File: config.mk
export PLATFORM = asap7
export DESIGN_NAME = scale_fetch_ctrl
export DESIGN_NICKNAME = d
export VERILOG_FILES = /design/src/rtl/scale_pkg.sv /design/src/rtl/scale_coord_gen.sv /design/src/rtl/scale_fetch_ctrl.sv
export SDC_FILE = /design/constraint.sdc
export NUM_CORES = 1
export LEC_CHECK = 0
export ABC_AREA = 1
export BUFFER_PORTS_ARGS = -buffer_cell BUFx2_ASAP7_75t_R
export CAP_MARGIN = 15
export CELL_PAD_IN_SITES_DETAIL_PLACEMENT = 0
export CELL_PAD_IN_SITES_GLOBAL_PLACEMENT = 1
export CORE_UTILIZATION = 48
export CORNER = TC
export DETAILED_ROUTE_END_ITERATION = 12
export HOLD_SLACK_MARGIN = 12.0
export PLACE_DENSITY = 0.9
export SLEW_MARGIN = 40
export SYNTH_ARGS = -nofsm -noshare
export SYNTH_HDL_FRONTEND = slang
export SYNTH_SLANG_ARGS = --single-unit
export TNS_END_PERCENT = 50
File: constraint.sdc
# times in ps, capacitances in fF
create_clock -name clk -period 1820 [get_ports clk]
set_clock_uncertainty 5 [all_clocks]
set_input_delay 364 -clock clk [delete_from_list [all_inputs] [get_ports clk]]
set_output_delay 364 -clock clk [all_outputs]
set_load 3 [all_outputs]
File: src/rtl/scale_pkg.sv
// -----------------------------------------------------------------------------
// scale_pkg
// Shared definitions for the image-scaling fetch controller:
//   - default datapath widths (pixel, address, coordinate, fraction)
//   - FSM state encoding used by scale_fetch_ctrl (also exported on dbg_state)
//   - neighbour index constants naming the four reads issued per pixel
// -----------------------------------------------------------------------------
package scale_pkg;

    localparam int DEF_PW = 16;  // pixel width
    localparam int DEF_AW = 16;  // memory address width
    localparam int DEF_CW = 11;  // integer coordinate width
    localparam int DEF_FB = 8;   // fractional bits of step / accumulators

    // Read order within one destination pixel: (m,n), (m+1,n), (m,n+1), (m+1,n+1)
    localparam logic [1:0] K_MN   = 2'd0;
    localparam logic [1:0] K_M1N  = 2'd1;
    localparam logic [1:0] K_MN1  = 2'd2;
    localparam logic [1:0] K_M1N1 = 2'd3;

    typedef enum logic [2:0] {
        ST_IDLE    = 3'd0,
        ST_FETCH   = 3'd1,
        ST_LAST    = 3'd2,
        ST_PRESENT = 3'd3,
        ST_HOLD    = 3'd4,
        ST_DONE    = 3'd5
    } state_t;

endpackage

File: src/rtl/scale_coord_gen.sv
// -----------------------------------------------------------------------------
// scale_coord_gen
// Destination-to-source coordinate generator for one frame.
// Holds the frame configuration, the fixed-point source accumulators
// (acc_x/acc_y) and the destination pixel counters (out_x/out_y).
//
// Ports:
//   clk, reset          clock, asynchronous active-low reset
//   init                capture configuration, clear accumulators/counters
//   advance             step to the next destination pixel (raster order)
//   k                   neighbour index selecting which of the 4 addresses
//   src_w/src_h         source dimensions (captured on init)
//   dst_w/dst_h         destination dimensions (captured on init)
//   step_x/step_y       source step per destination pixel, FB fraction bits
//   base_addr           source frame base address (captured on init)
//   rd_addr             address of neighbour k of the current pixel
//   frac_x/frac_y       fractional part of the current source coordinate
//   row_end             current pixel is the last of its row
//   last_pixel          current pixel is the last of the frame
// -----------------------------------------------------------------------------
module scale_coord_gen
    import scale_pkg::*;
#(
    parameter int AW = DEF_AW,
    parameter int CW = DEF_CW,
    parameter int FB = DEF_FB
) (
    input  logic             clk,
    input  logic             reset,
    input  logic             init,
    input  logic             advance,
    input  logic [1:0]       k,
    input  logic [CW-1:0]    src_w,
    input  logic [CW-1:0]    src_h,
    input  logic [CW-1:0]    dst_w,
    input  logic [CW-1:0]    dst_h,
    input  logic [CW+FB-1:0] step_x,
    input  logic [CW+FB-1:0] step_y,
    input  logic [AW-1:0]    base_addr,
    output logic [AW-1:0]    rd_addr,
    output logic [FB-1:0]    frac_x,
    output logic [FB-1:0]    frac_y,
    output logic             row_end,
    output logic             last_pixel
);

    // One extra integer bit so step*(dst-1) cannot overflow the accumulator.
    localparam int ACCW = CW + FB + 1;
    // Integer part of the accumulator.
    localparam int CRW  = CW + 1;
    localparam int PRW  = CRW + CW;

    logic [CW-1:0]    src_w_q, src_w_d;
    logic [CW-1:0]    src_h_q, src_h_d;
    logic [CW-1:0]    dst_w_q, dst_w_d;
    logic [CW-1:0]    dst_h_q, dst_h_d;
    logic [CW+FB-1:0] step_x_q, step_x_d;
    logic [CW+FB-1:0] step_y_q, step_y_d;
    logic [AW-1:0]    base_q, base_d;
    logic [ACCW-1:0]  acc_x_q, acc_x_d;
    logic [ACCW-1:0]  acc_y_q, acc_y_d;
    logic [CW-1:0]    out_x_q, out_x_d;
    logic [CW-1:0]    out_y_q, out_y_d;

    logic [CRW-1:0]   m_raw, n_raw;
    logic [CRW-1:0]   h_max, w_max;
    logic [CRW-1:0]   m_c, n_c, m1, n1;
    logic [CRW-1:0]   row_sel, col_sel;
    logic [PRW-1:0]   row_off;

    assign row_end    = (out_x_q == (dst_w_q - CW'(1)));
    assign last_pixel = row_end && (out_y_q == (dst_h_q - CW'(1)));

    always_comb begin
        src_w_d  = src_w_q;
        src_h_d  = src_h_q;
        dst_w_d  = dst_w_q;
        dst_h_d  = dst_h_q;
        step_x_d = step_x_q;
        step_y_d = step_y_q;
        base_d   = base_q;
        acc_x_d  = acc_x_q;
        acc_y_d  = acc_y_q;
        out_x_d  = out_x_q;
        out_y_d  = out_y_q;
        if (init) begin
            src_w_d  = src_w;
            src_h_d  = src_h;
            dst_w_d  = dst_w;
            dst_h_d  = dst_h;
            step_x_d = step_x;
            step_y_d = step_y;
            base_d   = base_addr;
            acc_x_d  = '0;
            acc_y_d  = '0;
            out_x_d  = '0;
            out_y_d  = '0;
        end else if (advance) begin
            if (row_end) begin
                // New row restarts x from the left edge rather than wrapping
                // the accumulator, so rounding error never carries across rows.
                out_x_d = '0;
                acc_x_d = '0;
                out_y_d = out_y_q + CW'(1);
                acc_y_d = acc_y_q + ACCW'(step_y_q);
            end else begin
                out_x_d = out_x_q + CW'(1);
                acc_x_d = acc_x_q + ACCW'(step_x_q);
            end
        end
    end

    // Source coordinates: both the base coordinate and its +1 neighbour are
    // clamped to the last valid row/column so reads never wrap into the
    // adjacent line or past the frame.
    always_comb begin
        m_raw   = acc_y_q[ACCW-1:FB];
        n_raw   = acc_x_q[ACCW-1:FB];
        h_max   = {1'b0, src_h_q} - CRW'(1);
        w_max   = {1'b0, src_w_q} - CRW'(1);
        m_c     = (m_raw > h_max) ? h_max : m_raw;
        n_c     = (n_raw > w_max) ? w_max : n_raw;
        m1      = (m_c >= h_max) ? h_max : m_c + CRW'(1);
        n1      = (n_c >= w_max) ? w_max : n_c + CRW'(1);
        row_sel = ((k == K_M1N) || (k == K_M1N1)) ? m1 : m_c;
        col_sel = ((k == K_MN1) || (k == K_M1N1)) ? n1 : n_c;
        row_off = PRW'(row_sel) * PRW'(src_w_q);
        rd_addr = base_q + AW'(row_off) + AW'(col_sel);
    end

    assign frac_x = acc_x_q[FB-1:0];
    assign frac_y = acc_y_q[FB-1:0];

    always_ff @(posedge clk or negedge reset) begin
        if (!reset) begin
            src_w_q  <= '0;
            src_h_q  <= '0;
            dst_w_q  <= '0;
            dst_h_q  <= '0;
            step_x_q <= '0;
            step_y_q <= '0;
            base_q   <= '0;
            acc_x_q  <= '0;
            acc_y_q  <= '0;
            out_x_q  <= '0;
            out_y_q  <= '0;
        end else begin
            src_w_q  <= src_w_d;
            src_h_q  <= src_h_d;
            dst_w_q  <= dst_w_d;
            dst_h_q  <= dst_h_d;
            step_x_q <= step_x_d;
            step_y_q <= step_y_d;
            base_q   <= base_d;
            acc_x_q  <= acc_x_d;
            acc_y_q  <= acc_y_d;
            out_x_q  <= out_x_d;
            out_y_q  <= out_y_d;
        end
    end

endmodule

File: src/rtl/scale_fetch_ctrl.sv
// -----------------------------------------------------------------------------
// scale_fetch_ctrl
// Sequences the image-scaling datapath for one frame: walks destination
// pixels in raster order, issues four source reads per pixel (2x2
// neighbourhood), captures the returned data and presents it together with
// the interpolation fractions.
//
// Ports:
//   clk, reset             clock, asynchronous active-low reset
//   start                  frame start pulse, honoured only while idle
//   src_w/src_h            source dimensions, sampled at start
//   dst_w/dst_h            destination dimensions, sampled at start
//   step_x/step_y          source step per destination pixel (1.0 = 1<<FB)
//   base_addr              source frame base address, sampled at start
//   hold                   downstream stall request
//   mem_rd_en/mem_rd_addr  read strobe and address
//   mem_rd_data            read data
//   imgmn..imgm1n1         pixels (m,n), (m+1,n), (m,n+1), (m+1,n+1)
//   frac_x/frac_y          fractional source coordinate of presented pixel
//   img_rdy                one-cycle pulse: pixel and frac outputs valid
//   busy                   frame in progress
//   done                   one-cycle pulse after the last pixel
//   dbg_state              current FSM state (scale_pkg::state_t encoding)
//
// Interface timing: a read is issued in every cycle mem_rd_en=1 and its data
// must be on mem_rd_data exactly one cycle later (no back-pressure on the
// memory side). img_rdy is a pulse with no ready handshake; the consumer
// stalls the next pixel with hold, sampled only as a pixel is presented and
// while already held, so a fetch in progress always completes.
// -----------------------------------------------------------------------------
module scale_fetch_ctrl
    import scale_pkg::*;
#(
    parameter int PW = DEF_PW,
    parameter int AW = DEF_AW,
    parameter int CW = DEF_CW,
    parameter int FB = DEF_FB
) (
    input  logic             clk,
    input  logic             reset,
    input  logic             start,
    input  logic [CW-1:0]    src_w,
    input  logic [CW-1:0]    src_h,
    input  logic [CW-1:0]    dst_w,
    input  logic [CW-1:0]    dst_h,
    input  logic [CW+FB-1:0] step_x,
    input  logic [CW+FB-1:0] step_y,
    input  logic [AW-1:0]    base_addr,
    input  logic             hold,
    output logic             mem_rd_en,
    output logic [AW-1:0]    mem_rd_addr,
    input  logic [PW-1:0]    mem_rd_data,
    output logic [PW-1:0]    imgmn,
    output logic [PW-1:0]    imgm1n,
    output logic [PW-1:0]    imgmn1,
    output logic [PW-1:0]    imgm1n1,
    output logic [FB-1:0]    frac_x,
    output logic [FB-1:0]    frac_y,
    output logic             img_rdy,
    output logic             busy,
    output logic             done,
    output logic [2:0]       dbg_state
);

    state_t              state_q, state_d;
    logic [1:0]          k_q, k_d;
    logic [FB-1:0]       frac_x_q, frac_x_d;
    logic [FB-1:0]       frac_y_q, frac_y_d;
    logic                rd_vld_q, rd_vld_d;
    logic [1:0]          rd_k_q, rd_k_d;
    logic [3:0][PW-1:0]  pix_q, pix_d;

    logic                cg_init;
    logic                cg_advance;
    logic                rd_en;
    logic [AW-1:0]       cg_addr;
    logic [FB-1:0]       cg_frac_x;
    logic [FB-1:0]       cg_frac_y;
    logic                row_end;
    logic                last_pixel;

    scale_coord_gen #(
        .AW (AW),
        .CW (CW),
        .FB (FB)
    ) u_coord (
        .clk        (clk),
        .reset      (reset),
        .init       (cg_init),
        .advance    (cg_advance),
        .k          (k_q),
        .src_w      (src_w),
        .src_h      (src_h),
        .dst_w      (dst_w),
        .dst_h      (dst_h),
        .step_x     (step_x),
        .step_y     (step_y),
        .base_addr  (base_addr),
        .rd_addr    (cg_addr),
        .frac_x     (cg_frac_x),
        .frac_y     (cg_frac_y),
        .row_end    (row_end),
        .last_pixel (last_pixel)
    );

    // FSM next-state and strobes.
    always_comb begin
        state_d    = state_q;
        k_d        = k_q;
        frac_x_d   = frac_x_q;
        frac_y_d   = frac_y_q;
        cg_init    = 1'b0;
        cg_advance = 1'b0;
        rd_en      = 1'b0;
        img_rdy    = 1'b0;
        done       = 1'b0;
        case (state_q)
            ST_IDLE: begin
                if (start) begin
                    cg_init = 1'b1;
                    k_d     = K_MN;
                    // An empty destination finishes without touching memory.
                    if ((dst_w == '0) || (dst_h == '0)) begin
                        state_d = ST_DONE;
                    end else begin
                        state_d = ST_FETCH;
                    end
                end
            end
            ST_FETCH: begin
                rd_en = 1'b1;
                k_d   = k_q + 2'd1;
                if (k_q == K_M1N1) begin
                    state_d = ST_LAST;
                end
            end
            ST_LAST: begin
                // Accumulators still describe this pixel here; they move on
                // during PRESENT, so the fractions are latched now and held
                // for the consumer alongside the pixel registers.
                frac_x_d = cg_frac_x;
                frac_y_d = cg_frac_y;
                state_d  = ST_PRESENT;
            end
            ST_PRESENT: begin
                img_rdy    = 1'b1;
                cg_advance = 1'b1;
                k_d        = K_MN;
                if (last_pixel) begin
                    state_d = ST_DONE;
                end else if (hold) begin
                    state_d = ST_HOLD;
                end else begin
                    state_d = ST_FETCH;
                end
            end
            ST_HOLD: begin
                if (!hold) begin
                    state_d = ST_FETCH;
                end
            end
            ST_DONE: begin
                done    = 1'b1;
                state_d = ST_IDLE;
            end
            default: begin
                state_d = ST_IDLE;
            end
        endcase
    end

    // Read data arrives one cycle after its strobe; remember which neighbour
    // each outstanding read belongs to and drop the data into that register.
    always_comb begin
        rd_vld_d = rd_en;
        rd_k_d   = k_q;
        pix_d    = pix_q;
        if (rd_vld_q) begin
            pix_d[rd_k_q] = mem_rd_data;
        end
    end

    always_ff @(posedge clk or negedge reset) begin
        if (!reset) begin
            state_q  <= ST_IDLE;
            k_q      <= '0;
            frac_x_q <= '0;
            frac_y_q <= '0;
            rd_vld_q <= 1'b0;
            rd_k_q   <= '0;
            pix_q    <= '0;
        end else begin
            state_q  <= state_d;
            k_q      <= k_d;
            frac_x_q <= frac_x_d;
            frac_y_q <= frac_y_d;
            rd_vld_q <= rd_vld_d;
            rd_k_q   <= rd_k_d;
            pix_q    <= pix_d;
        end
    end

    assign mem_rd_en   = rd_en;
    assign mem_rd_addr = rd_en ? cg_addr : '0;
    assign imgmn       = pix_q[K_MN];
    assign imgm1n      = pix_q[K_M1N];
    assign imgmn1      = pix_q[K_MN1];
    assign imgm1n1     = pix_q[K_M1N1];
    assign frac_x      = frac_x_q;
    assign frac_y      = frac_y_q;
    assign busy        = (state_q != ST_IDLE);
    assign dbg_state   = state_q;

endmodule

==> flow_summary.ini, run 1 <==
[finish]
nNetsFinal = 2893
final_cell_area_um2 = 321.2
layout_common_cells = INVx1 (404), NOR2x1 (267), AO21x1 (250)
final_common_cell = INVx1
postLayoutCoreUtil_pct = 55.00
drive_gt1_share_pct = 23.97
syn2layout_area_growth_pct = 12.99
diodes = 0
regArea_um2 = 94.01
fillers = 2994
multi_input_area_um2 = 165.6

[global_route]
grt_pass1_wl_mm = 9.757
overflow = 0
grtUsageTotal_pct = 10.60
grt_pass1_vias = 18903
grt_max_degree = 94

[worst_setup_path]
path_max_fanout = 15
max_stage_delay_ps = 88
rrSetupSlack_ps = 1172
critPathCaptureType = output port
worstPathRequired_ps = 1451
crit_type = flop to output port
crit_arrival_ps = 1381
crit_top_cell = FAx1
crit_slowest_cell = DFFASRHQNx1
critPathLaunchType = flop

[logic_synthesis]
synth_warnings = 1
ys.flop_type = DFFASRHQNx1
synth_top_area_share_pct = 33.08
synth-async-reset-ratio_pct = 100.0
synth_cells = 2252
ys_ff_latch = 248
synth.distinct_cells = 42
syn_area_um2 = 284.2
synth_top_cells_by_area = DFFASRHQNx1 (33%), NOR2x1 (8.2%), AO21x1 (7.7%)
synth_seq_area_share_pct = 33.08
yosys.area.top_type = DFFASRHQNx1
syn_avg_cell_area_um2 = 0.1262

[route]
drtAntennaViolNets = 0
viasPerCell = 7.097
vias = 20333
avgRoutedWirePerCell_um = 2.157
firstDrtPassIters = 4
drc = 0
drt_iter0_drc = 457
routed_wl_mm = 6.179

[sta]
rsz0062_at_grt = no
tightestPinTransition_ps = 171.2
fmax_ghz = 0.5713
period_share_pct = 96.18
worst_slack_ps = 69.52
slew_headroom_pct = 46.50
min_period_ps = 1750
final.setup.tns_ps = 0
finalHoldViolCount = 0
setup_viol = 0
drv_slew = 0

[run]
maxCapViolations = 0

[clock_tree]
cts_buffers = 16
clock_sinks = 248
cts_tree = done
root_buffer = BUFx8
cts_max_path_buffers = 3
cts.reportedPaths.clkPinSlew_ps = 18
htreeDepth = 1
clkLatencyLatePin_ps = 91

[min_path]
hold_class = flop to flop

[floorplan]
die_w_um = 26.33
pin_count = 221
rows = 89
coreArea_um2 = 583.9
die-height_um = 26.33
start_util_pct = 48.68
die_area_um2 = 693.5

[placement]
post-place-ws_ps = 76.21
gp_congestion = 0.5895
postPlaceCellArea_um2 = 312.9
port_buffers = 220
dp_hpwl_mm = 4.855

[run_status]
outcome = completed
-- logic make-up after synthesis --
kind of cell	after synthesis	share of synthesized area (%)
simple gates	739	24.11
flops	248	33.08
xor+xnor	138	7.802
other cells	1	0.01539
fa+ha+maj	103	7.243
buf+inv	501	8.674
compound gates	522	19.08
-- layout make-up --
cell class	count	area share, %
multi-input cells	1502	51.56
flip-flops and latches	248	29.27
repair buffers	247	6.442
clock buffers	20	1.666
clock inverters	7	0.3586
inverters	415	5.711
well taps	178	1.616
tie cells	248	3.378
-- what timing repair did --
item / 4_1_cts / 5_1_grt
hold buffers: 0 / 0
resized for setup: 0 / 2
cloned: 0 / 0
setup buffers: 2 / 4
hold endpoints to repair: 0 / 0
pin swaps: 1 / 3
endpoints found under the setup margin: 6 / 8
-- flip-flops by register name, indices dropped and copies added (netlist names), 16 cells and up --
signal,cells
u_coord.step_x_q,19
u_coord.base_q,16
imgmn1,16
imgm1n1,16
u_coord.acc_y_q,20
imgm1n,16
u_coord.step_y_q,19
u_coord.acc_x_q,20
imgmn,16
-- metrics by stage --
stage | hold WS [ps] | cells
floorplan | 51.10 | 2499
global placement | 53.38 | 2825
detailed placement | 53.09 | 2829
CTS | 53.02 | 2858
global route | 55.25 | 2865
finish | 53.48 | 2865
-- worst max-delay path, delay by kind of cell, from the launching register on --
kind            cells  cell delay [ps]
simple gates       15              440
xor+xnor            3              106
compound gates      8              200
flops               1               88
buf+inv             8              201
fa+ha+maj           5              247
-- metal layers --
metal  GRT usage, %  vias to the layer above  wire [µm]
M1                -                     7511          -
M2            25.13                    11421       2261
M3            22.39                     1239       3127
M4            1.894                      162        595
M5            2.113                        0        194
M6                0                        0          0
M7                0                        -          0
-- path summary, 6_finish.rpt --
kind / from / endpoint / depth (start not counted)
setup / recovery: u_coord.src_w_q[2] / mem_rd_addr[15] / 39
max in group asynchronous: reset / u_coord.dst_w_q[4] / 4
min in group asynchronous: reset / u_coord.base_q[8] / 1
hold / removal: u_coord.acc_x_q[3] / u_coord.acc_x_q[3] / 1
setup reg to reg: u_coord.step_y_q[0] / u_coord.acc_y_q[19] / 23
hold reg to reg: u_coord.acc_x_q[3] / u_coord.acc_x_q[3] / 1
-- cells in the mapped netlist (all sizes together), types with 49 or more instances --
library cell / instances
NAND2: 158
AND2: 128
AOI21: 70
INV: 415
OA21: 49
FA: 97
DFFASRHQN: 248
BUF: 86
AO21: 250
AND3: 95
NOR2: 283
XOR2: 115
OAI21: 68
Power of run 1 is left out: the tool's default activity adds up to more than one toggle a clock period on the data nets, which glitch-free logic cannot reach.
==> run 2: changes to the inputs <==
==> constraint.sdc (replaced) <==
# times in ps, capacitances in fF
create_clock -name clk -period 2010 [get_ports clk]
set_clock_uncertainty 5 [all_clocks]
set_input_delay 402 -clock clk [delete_from_list [all_inputs] [get_ports clk]]
set_output_delay 402 -clock clk [all_outputs]
set_load 3 [all_outputs]
==> flow_summary.ini, run 2 (synthesis gave the netlist of run 1 again) <==
[floorplan]
rows = 89
die_area_um2 = 693.5
start_util_pct = 48.68
die-height_um = 26.33
die_w_um = 26.33
pin_count = 221
coreArea_um2 = 583.9

[clock_tree]
clkLatencyLatePin_ps = 91
clock_sinks = 248
cts_buffers = 16
postCtsResizedCells = 0
cts_max_path_buffers = 3
cts.reportedPaths.clkPinSlew_ps = 17
htreeDepth = 1
hold_buffers = 0
cts_setup_buffers = 0
cts_tree = done
root_buffer = BUFx8

[placement]
dp_hpwl_mm = 4.885
port_buffers = 220
gp_congestion = 0.5908

[route]
avgRoutedWirePerCell_um = 2.173
firstDrtPassIters = 6
routed_wl_mm = 6.213
drt_iter0_drc = 456
drtAntennaViolNets = 0
drc = 0
viasPerCell = 7.085
vias = 20255

[worst_setup_path]
path_max_fanout = 18
critPathLaunchType = flop
worstPathRequired_ps = 1603
crit_type = flop to output port
crit_arrival_ps = 1487
crit_slowest_cell = AO21x1
max_stage_delay_ps = 88
crit_top_cell = FAx1
reg2reg_depth = 23
critPathCaptureType = output port

[sta]
drv_slew = 0
fmax_ghz = 0.5281
slew_headroom_pct = 46.31
final.setup.tns_ps = 0
tightestPinTransition_ps = 171.8
min_period_ps = 1894
setup_viol = 0
finalHoldViolCount = 0
period_share_pct = 94.20
rsz0062_at_grt = no

[global_route]
grt_max_degree = 94
overflow = 0
grt_pass1_wl_mm = 9.826
grt_pass1_vias = 19169
grtUsageTotal_pct = 10.70

[min_path]
hold_class = flop to flop
min_path_cells = 1

[finish]
final_common_cell = INVx1
postLayoutCoreUtil_pct = 54.98
nNetsFinal = 2889
diodes = 0
drive_gt1_share_pct = 23.72
layout_common_cells = INVx1 (405), NOR2x1 (268), AO21x1 (250)
top_regs = u_coord.acc_x_q: 20 flops, u_coord.acc_y_q: 20 flops
syn2layout_area_growth_pct = 12.96

[run]
maxCapViolations = 0

[run_status]
outcome = completed
## run 2: changes by cell type in the layout (fill, tap and decap cells not counted), moves of 2 or more
cell / before / now
BUFx16f: 16 / 20
BUFx24: 4 / 2
BUFx3: 18 / 12
CKINVDCx5p33: 0 / 2
INVx3: 4 / 1
## run 2: area by class of cell
class | count | area [µm²]
tap | 178 | 5.190
multi-input combinational | 1502 | 165.5
timing repair buffer | 243 | 20.53
tie | 248 | 10.85
clock buffer | 20 | 5.453
inverter | 415 | 18.33
clock inverter | 5 | 1.181
sequential | 248 | 94.01
fill | 3058 | 262.9
## run 2: final timing paths
check / slack [ps] / endpoint / startpoint
setup / recovery: 116 / mem_rd_addr[15] / u_coord.src_w_q[2]
hold / removal: 53 / u_coord.acc_x_q[3] / u_coord.acc_x_q[3]
setup reg to reg: 1361 / u_coord.acc_y_q[19] / u_coord.step_y_q[0]
hold reg to reg: 53 / u_coord.acc_x_q[3] / u_coord.acc_x_q[3]
max in group asynchronous: 1486 / u_coord.out_y_q[8] / reset
min in group asynchronous: 302 / u_coord.base_q[6] / reset
## run 2: per-layer routing
metal  wire, µm  up-vias  track usage (%)
M1            -     7499                -
M2         2251    11330            25.07
M3         3138     1236            22.50
M4          604      188            2.142
M5          219        2            2.360
M6            0        0                0
M7            0        -                0
## run 2: worst max-delay path, delay by kind of cell (launching register included)
family	cells	cell delay, ps
compound gates	8	241
xor+xnor	3	122
simple gates	17	521
flops	1	86
fa+ha+maj	5	274
buf+inv	5	146
## run 2: through the flow
step                worst slack (ps)  area [µm²]  hold WS, ps  cells
finish                         116.5       321.1        53.06   2859
global route                   59.57       321.1        54.11   2859
CTS                            120.2       318.6        52.92   2852
detailed placement             217.6       312.0        52.97   2827
global placement               253.4       311.3        53.26   2825
floorplan                      442.1       295.0        51.10   2499
Power of run 2 is left out for the same reason.
==> run 3: changes to the inputs <==
==> constraint.sdc (replaced) <==
# times in ps, capacitances in fF
create_clock -name clk -period 2010 [get_ports clk]
set_clock_uncertainty 5 [all_clocks]
set_input_delay 402 -clock clk [delete_from_list [all_inputs] [get_ports clk]]
set_output_delay 402 -clock clk [all_outputs]
set_load 0.5 [all_outputs]
==> flow_summary.ini, run 3 (synthesis gave the netlist of run 1 again) <==
[run_status]
outcome = completed

[worst_setup_path]
crit_type = flop to output port
reg2reg_depth = 23
crit_top_cell = FAx1
critPathLaunchType = flop
critical_path_cell_count = 38
worstPathRequired_ps = 1603
worst-path-buf-inv = 5
crit_slowest_cell = AO21x1
path_max_fanout = 18
critPathCaptureType = output port
max_stage_delay_ps = 87
cp_top_family = simple AND/OR/NAND/NOR gates
crit_arrival_ps = 1473

[clock_tree]
cts_tree = done
htreeDepth = 1
cts_buffers = 16
cts.reportedPaths.clkPinSlew_ps = 17
clkLatencyLatePin_ps = 90
cts_setup_buffers = 0
postCtsResizedCells = 0
cts_max_path_buffers = 3
hold_buffers = 0
root_buffer = BUFx8
clock_sinks = 248

[placement]
port_buffers = 220
dp_hpwl_mm = 4.864
gp_congestion = 0.5929

[sta]
finalHoldViolCount = 0
final.setup.tns_ps = 0
fin_hold_ws_ps = 54.43
setup_viol = 0
period_share_pct = 93.52
drv_slew = 0
fmax_ghz = 0.5320
rsz0062_at_grt = no
tightestPinTransition_ps = 187.4
slew_headroom_pct = 41.43
min_period_ps = 1880

[global_route]
grt_pass1_vias = 19034
grt_max_degree = 94
grtUsageTotal_pct = 10.66
grt_pass1_wl_mm = 9.820
overflow = 0

[min_path]
hold_class = flop to flop
min_path_cells = 1

[finish]
syn2layout_area_growth_pct = 12.77
diodes = 0
final_common_cell = INVx1
nNetsFinal = 2887
top_regs = u_coord.acc_x_q: 20 flops, u_coord.acc_y_q: 20 flops
multi_input_area_um2 = 165.5
layout_common_cells = INVx1 (405), NOR2x1 (268), AO21x1 (250)
regArea_um2 = 94.01
drive_gt1_share_pct = 23.75
fillers = 3053

[floorplan]
pin_count = 221
die-height_um = 26.33
die_area_um2 = 693.5
die_w_um = 26.33
start_util_pct = 48.68
rows = 89
coreArea_um2 = 583.9

[route]
wl_m2_mm = 2.245
drtAntennaViolNets = 0
avgRoutedWirePerCell_um = 2.154
dr_wl_m4_um = 615
drc = 0
viasPerCell = 7.029
routed_wl_mm = 6.160
vias = 20102
drt_iter0_drc = 433
wl_m3_mm = 3.093
firstDrtPassIters = 4

[run]
maxCapViolations = 0
==> run 3: worst register-to-register path, stage by stage (launching register included) <==
cell	delay [ps]
DFFASRHQNx1	71
OR2x2	34
FAx1	23
INVx1	18
FAx1	31
FAx1	30
INVx1	27
FAx1	23
INVx1	19
AO221x1	29
OA21x2	25
AO221x1	31
AO221x1	32
AND2x2	23
INVx1	11
AOI22x1	19
AO221x1	33
AND2x2	23
INVx1	11
AOI21x1	23
NOR2x1	18
OAI22x1	22
AO21x1	24
AND3x1	24
==> run 3: cell type report <==
class,instances,area share (%)
clock inverters,4,0.1956
flip-flops and latches,248,29.33
repair buffers,241,6.205
well taps,178,1.619
clock buffers,24,1.906
multi-input cells,1502,51.64
inverters,415,5.718
tie cells,248,3.384
==> run 3: final timing paths <==
check                               startpoint                  end  slack [ps]
max in group asynchronous                reset   u_coord.out_y_q[6]        1470
setup / recovery            u_coord.src_w_q[2]      mem_rd_addr[15]         130
hold reg to reg             u_coord.acc_x_q[3]   u_coord.acc_x_q[3]          54
min in group asynchronous                reset    u_coord.base_q[6]         302
setup reg to reg           u_coord.step_y_q[0]  u_coord.acc_y_q[19]        1363
hold / removal              u_coord.acc_x_q[3]   u_coord.acc_x_q[3]          54
==> run 3: per-stage QoR <==
stage / area (µm²) / setup WS [ps] / util (%) / instances
after global routing: 320.5 / 67.88 / 54.89 / 2860
after floorplan: 295.0 / 446.6 / - / 2499
after detailed placement: 312.0 / 235.7 / 53.42 / 2827
after global placement: 311.3 / 259.6 / 53.31 / 2825
after CTS: 318.7 / 135.8 / 54.58 / 2855
final: 320.5 / 130.2 / 54.89 / 2860
==> run 3: metal layers <==
| layer | GRT usage, % | share of wire [%] | up-vias |
|---|---|---|---|
| M7 | 0 | 0 | - |
| M6 | 0 | 0 | 0 |
| M5 | 2.268 | 3.3 | 0 |
| M4 | 2.059 | 10 | 171 |
| M3 | 22.05 | 50 | 1158 |
| M2 | 25.56 | 36 | 11271 |
| M1 | - | - | 7502 |
Power of run 3 is left out for the same reason.
